`src/rtl/pwla_logit.sv`:
```
// Bit-serial inverse of the PWL sigmoid: maps a Q5.10 sigmoid value y to the signed Q5.10 x.
// Optional macro PWLA_LOGIT_SAT_FLAG_EN adds a registered sat_flag output.
module pwla_logit (
  input  logic        clk,
  input  logic        reset,
  input  logic        in_valid,
  output logic        in_ready,
  input  logic [15:0] y,
  output logic        out_valid,
  input  logic        out_ready,
  output logic [15:0] x
`ifdef PWLA_LOGIT_SAT_FLAG_EN
  ,
  output logic        sat_flag
`endif
);

  typedef enum logic [1:0] {StIdle, StSearch, StDone} state_e;

  state_e      r_state;
  state_e      w_state_next;
  logic [10:0] r_t;
  logic        r_sign;
  logic [3:0]  r_bit;
  logic [12:0] r_c;
  logic [15:0] r_x;

  logic        w_accept;
  logic [10:0] w_yc;
  logic [10:0] w_t;
  logic        w_sign;
  logic [12:0] w_trial;
  logic [12:0] w_c_next;
  logic [12:0] w_mag;
  logic [15:0] w_x;

  // Forward PWL sigmoid for non-negative m; output saturates at 1.0 (1024).
  function automatic logic [10:0] f_pwl(input logic [12:0] m);
    logic [11:0] v;
    if (m < 13'd1024) begin
      v = 12'(m >> 2) + 12'd512;
    end else if (m < 13'd2432) begin
      v = 12'(m >> 3) + 12'd640;
    end else begin
      v = 12'(m >> 5) + 12'd868;
    end
    if (v > 12'd1024) begin
      v = 12'd1024;
    end
    return v[10:0];
  endfunction

  assign w_accept = in_valid && in_ready;
  assign w_yc     = (y > 16'd1024) ? 11'd1024 : y[10:0];
  assign w_sign   = (w_yc < 11'd512);
  assign w_t      = w_sign ? (11'd1024 - w_yc) : w_yc;

  // Keep the trial bit only while the curve is still below the target.
  assign w_trial  = r_c | (13'd1 << r_bit);
  assign w_c_next = (f_pwl(w_trial) < r_t) ? w_trial : r_c;
  assign w_mag    = (r_t == 11'd512) ? 13'd0 : (w_c_next + 13'd1);
  assign w_x      = r_sign ? (16'd0 - {3'b000, w_mag}) : {3'b000, w_mag};

  always_ff @(posedge clk) begin
    if (reset) begin
      r_state <= StIdle;
    end else begin
      r_state <= w_state_next;
    end
  end

  always_comb begin
    w_state_next = r_state;
    unique case (r_state)
      StIdle:   if (w_accept) w_state_next = StSearch;
      StSearch: if (r_bit == 4'd0) w_state_next = StDone;
      StDone:   if (out_ready) w_state_next = StIdle;
      default:  w_state_next = StIdle;
    endcase
  end

`ifdef PWLA_LOGIT_SAT_FLAG_EN
  logic r_sat;
  assign sat_flag = r_sat;
`endif

  always_ff @(posedge clk) begin
    if (reset) begin
      r_t    <= 11'd0;
      r_sign <= 1'b0;
      r_bit  <= 4'd0;
      r_c    <= 13'd0;
      r_x    <= 16'd0;
`ifdef PWLA_LOGIT_SAT_FLAG_EN
      r_sat  <= 1'b0;
`endif
    end else begin
      case (r_state)
        StIdle: begin
          if (w_accept) begin
            r_t    <= w_t;
            r_sign <= w_sign;
            r_bit  <= 4'd12;
            r_c    <= 13'd0;
          end
        end
        StSearch: begin
          r_c <= w_c_next;
          if (r_bit != 4'd0) begin
            r_bit <= r_bit - 4'd1;
          end else begin
            r_x <= w_x;
`ifdef PWLA_LOGIT_SAT_FLAG_EN
            r_sat <= (r_t == 11'd1024);
`endif
          end
        end
        default: ;
      endcase
    end
  end

  assign in_ready  = (r_state == StIdle);
  assign out_valid = (r_state == StDone);
  assign x         = r_x;

endmodule

```
`config.mk`:
```
export PLATFORM = ihp-sg13g2
export DESIGN_NAME = pwla_logit
export DESIGN_NICKNAME = d
export VERILOG_FILES = /design/src/rtl/pwla_logit.sv
export SDC_FILE = /design/constraint.sdc
export NUM_CORES = 1
export LEC_CHECK = 0
export ABC_AREA = 1
export ABC_CLOCK_PERIOD_IN_PS = 3370
export CORE_AREA = 18 18 151 121
export CTS_BUF_LIST = sg13g2_buf_2 sg13g2_buf_4 sg13g2_buf_8
export CTS_CLUSTER_SIZE = 7
export DETAILED_ROUTE_END_ITERATION = 12
export DIE_AREA = 0 0 169 139
export DONT_BUFFER_PORTS = 1
export PLACE_DENSITY = 0.59
export SKIP_LAST_GASP = 1
export SYNTH_ARGS = -nofsm -noshare
export SYNTH_HDL_FRONTEND = slang
export SYNTH_SLANG_ARGS = --single-unit
```
`constraint.sdc`:
```
create_clock -name clk -period 3.37 [get_ports clk]
set_input_delay 0.337 -clock clk [delete_from_list [all_inputs] [get_ports clk]]
set_output_delay 0.337 -clock clk [all_outputs]
set_load 0.05 [all_outputs]
```
==> results.md <==
* Status: finished clean
* WL Metal2 at 5460 um
* CP Capture Type: register
* Final core utilization at 46.1%
* Area Overhead vs Synth at 6.61%
* CTS H-tree depth at 3
* ANT cells at 0
* DRT antenna net count at 0
* Final min period at 2.94 ns
* Final WS setup at 0.434 ns
* RSZ-0062 raised after global routing: no
* Worst Path Arrival at 3.05 ns
* Vias in the first global route at 3139
* Fin Hold WS at 0.148 ns
* Gr usage total at 6.81%
* Starting Density at 43.2%
* Slew Viols, Final at 0
* Final instance area at 0.00623 mm2
* Die Wd at 169 um
* CP Class: reg -> reg
* Gpl congestion at 0.508
* DR WL/cell at 22.0 um
* Worst Tran Pin Value at 0.639 ns
* Prevailing post-synth register cell: dfrbpq_1
* IO Pins at 38
* Die height at 139 um
* Slew HR at 74.5%
* Clock sink count at 45
* Pre-CTS WS at 0.381 ns
* Metal3 WL post-DR at 5660 um
* Max-cap violations at 0
* Vias at 2913
* CTS Hold Bufs at 0
* Most frequent cell on the critical path: nand2_2
* Syn Area/Cell at 12.9 um2
* Slowest CP cell: dfrbpq_1
* Leakage at 467 nW
* Synth Warn # at 1
* Syn Inst Count at 454
* First DRT Iteration DRCs at 119
* CP Buf/Inv Count at 3
* Deepest clock path buffer count at 2
* Post-Route Setup TNS at 0 ns
* CTS buffer count at 9
* Gr ovfl total at 0
* Initial antenna violation count at 0
* PnR Total Power at 1.25 mW
* Max Fclk at 0.341 GHz
* Crit-path max FO at 8
* DR vias/cell at 5.70
* Power Density at 200 mW/mm2
* Startpoint Class: register
* Max incr delay on CP at 0.28 ns
* CTS tree: done
* Synth cell types at 35
* Cells after DPL at 498
* Setup Viol. Count Final at 0
* First-pass GRT wire length at 18500 um
* Placed cell area at 0.00607 mm2
* Pins over their fanout limit at 0
* Core box area at 0.0135 mm2
* Delay-heaviest family, CP: simple AND/OR/NAND/NOR gates
* Final WL at 11200 um
* Worst-Skew Late Latency at 0.24 ns
* DRT Pass-1 Iters at 4
* Tapcells at 0
* Post-route DRC at 0
* Die ar. at 0.0235 mm2
* DR WL Metal4 at 85 um
* NumNets Final at 530
* Hold Vio Cnt, Final at 0
* Peak VDD IR at 2.27 mV
* Largest net degree at the start of global routing at 30
* Final non-filler cell total at 511
* Synth Cell Area at 0.00585 mm2
* Port bufs at 0
* Period utilization at 87.1%
* Seq/Total Area, Yosys at 37.7%
* Clk root buf: buf_4
* Clk_skew at 0.0135 ns
* Hold crit path type: in -> reg
* Clk pin slew, worst setup/hold paths at 0.05 ns
* Crit path required time at 3.49 ns
* Yosys reg bits at 45
* Core Rows at 27
* Final HPWL DP at 9170 um
* Fraction of layout cells with a size suffix above 1 at 10.4%
logic make-up after synthesis:
family | synth area share [%]
simple gates | 32.4
compound gates | 16.0
buf+inv | 9.06
flops | 37.7
xor+xnor | 4.72
other cells | 0.124
per-layer routing:
metal,GRT usage [%],part of all wire (%),vias to the layer above
Metal5,0,0.21,-
Metal4,0.0780,0.76,3
Metal3,12.6,50,19
Metal2,14.7,49,1304
Metal1,-,-,1587
cells in the final DEF, fill, tap and decap left out, types with 2 or more instances in the layout:
| master | n |
|---|---|
| and3_1 | 5 |
| buf_4 | 9 |
| nor2b_1 | 4 |
| nor3_1 | 14 |
| nor2_1 | 34 |
| nand4_1 | 3 |
| buf_1 | 17 |
| o21ai_1 | 37 |
| or4_1 | 2 |
| nor4_1 | 3 |
| inv_1 | 49 |
| inv_2 | 5 |
| nand3_1 | 20 |
| tiehi | 45 |
| and2_1 | 3 |
| nor3_2 | 3 |
| nor2_2 | 13 |
| a21oi_1 | 58 |
| a22oi_1 | 3 |
| nand2_2 | 16 |
| nand3b_1 | 3 |
| dfrbpq_1 | 44 |
| xnor2_1 | 15 |
| nand2b_2 | 2 |
| nand2_1 | 88 |
| nand2b_1 | 5 |
| xor2_1 | 4 |
final timing paths:
kind	startpoint	endpoint	slack, ns	cells past startpoint
max reg2reg	r_bit[1]$_SDFFE_PP0P_	x[12]$_SDFFE_PP0P_	0.43	29
min	reset	x[12]$_SDFFE_PP0P_	0.15	1
max	r_bit[1]$_SDFFE_PP0P_	x[12]$_SDFFE_PP0P_	0.43	29
min reg2reg	r_t[9]$_SDFFE_PP0P_	r_t[9]$_SDFFE_PP0P_	0.34	2
power by group:
group,internal (mW),switching (mW)
registers,0.760,0.0334
logic,0.0731,0.152
clock network,0.101,0.125
cells in the mapped netlist (3+ instances only):
library cell | number | area share (%)
and3_1 | 5 | 1.1
nand2_1 | 88 | 11
nor3_1 | 14 | 2.2
nand2b_1 | 5 | 0.78
inv_2 | 5 | 0.62
inv_1 | 46 | 4.3
nand3b_1 | 3 | 0.65
xnor2_1 | 15 | 3.7
a21oi_1 | 58 | 9.0
nor2_2 | 13 | 2.4
nand2_2 | 16 | 3.0
nor2b_1 | 4 | 0.62
nor3_2 | 3 | 0.84
nor4_1 | 3 | 0.56
nand4_1 | 3 | 0.56
o21ai_1 | 37 | 5.7
buf_1 | 8 | 0.99
buf_8 | 4 | 1.6
nor2_1 | 34 | 4.2
dfrbpq_1 | 45 | 38
xor2_1 | 4 | 0.99
and2_1 | 3 | 0.47
a22oi_1 | 3 | 0.56
nand3_1 | 20 | 3.1
area by class of cell:
class | instances | area [um2]
clock inverters | 3 | 16.3
fillers | 860 | 7290
repair buffers | 18 | 132
flip-flops and latches | 45 | 2210
clock buffers | 9 | 131
inverters | 53 | 316
multi-input cells | 338 | 3100
tie cells | 45 | 327
repair_timing:
action,4_1_cts,5_1_grt
setup buffers,0,1
resized for setup,0,2
setup endpoints to repair,0,3
sequential cells by signal (all words and copies together) (netlist names):
signal and cells:
r_c 13, x 14, r_t 11, r_bit 4
r_state 2, r_sign 1
Note: power is estimated with default switching activity, not from simulation.
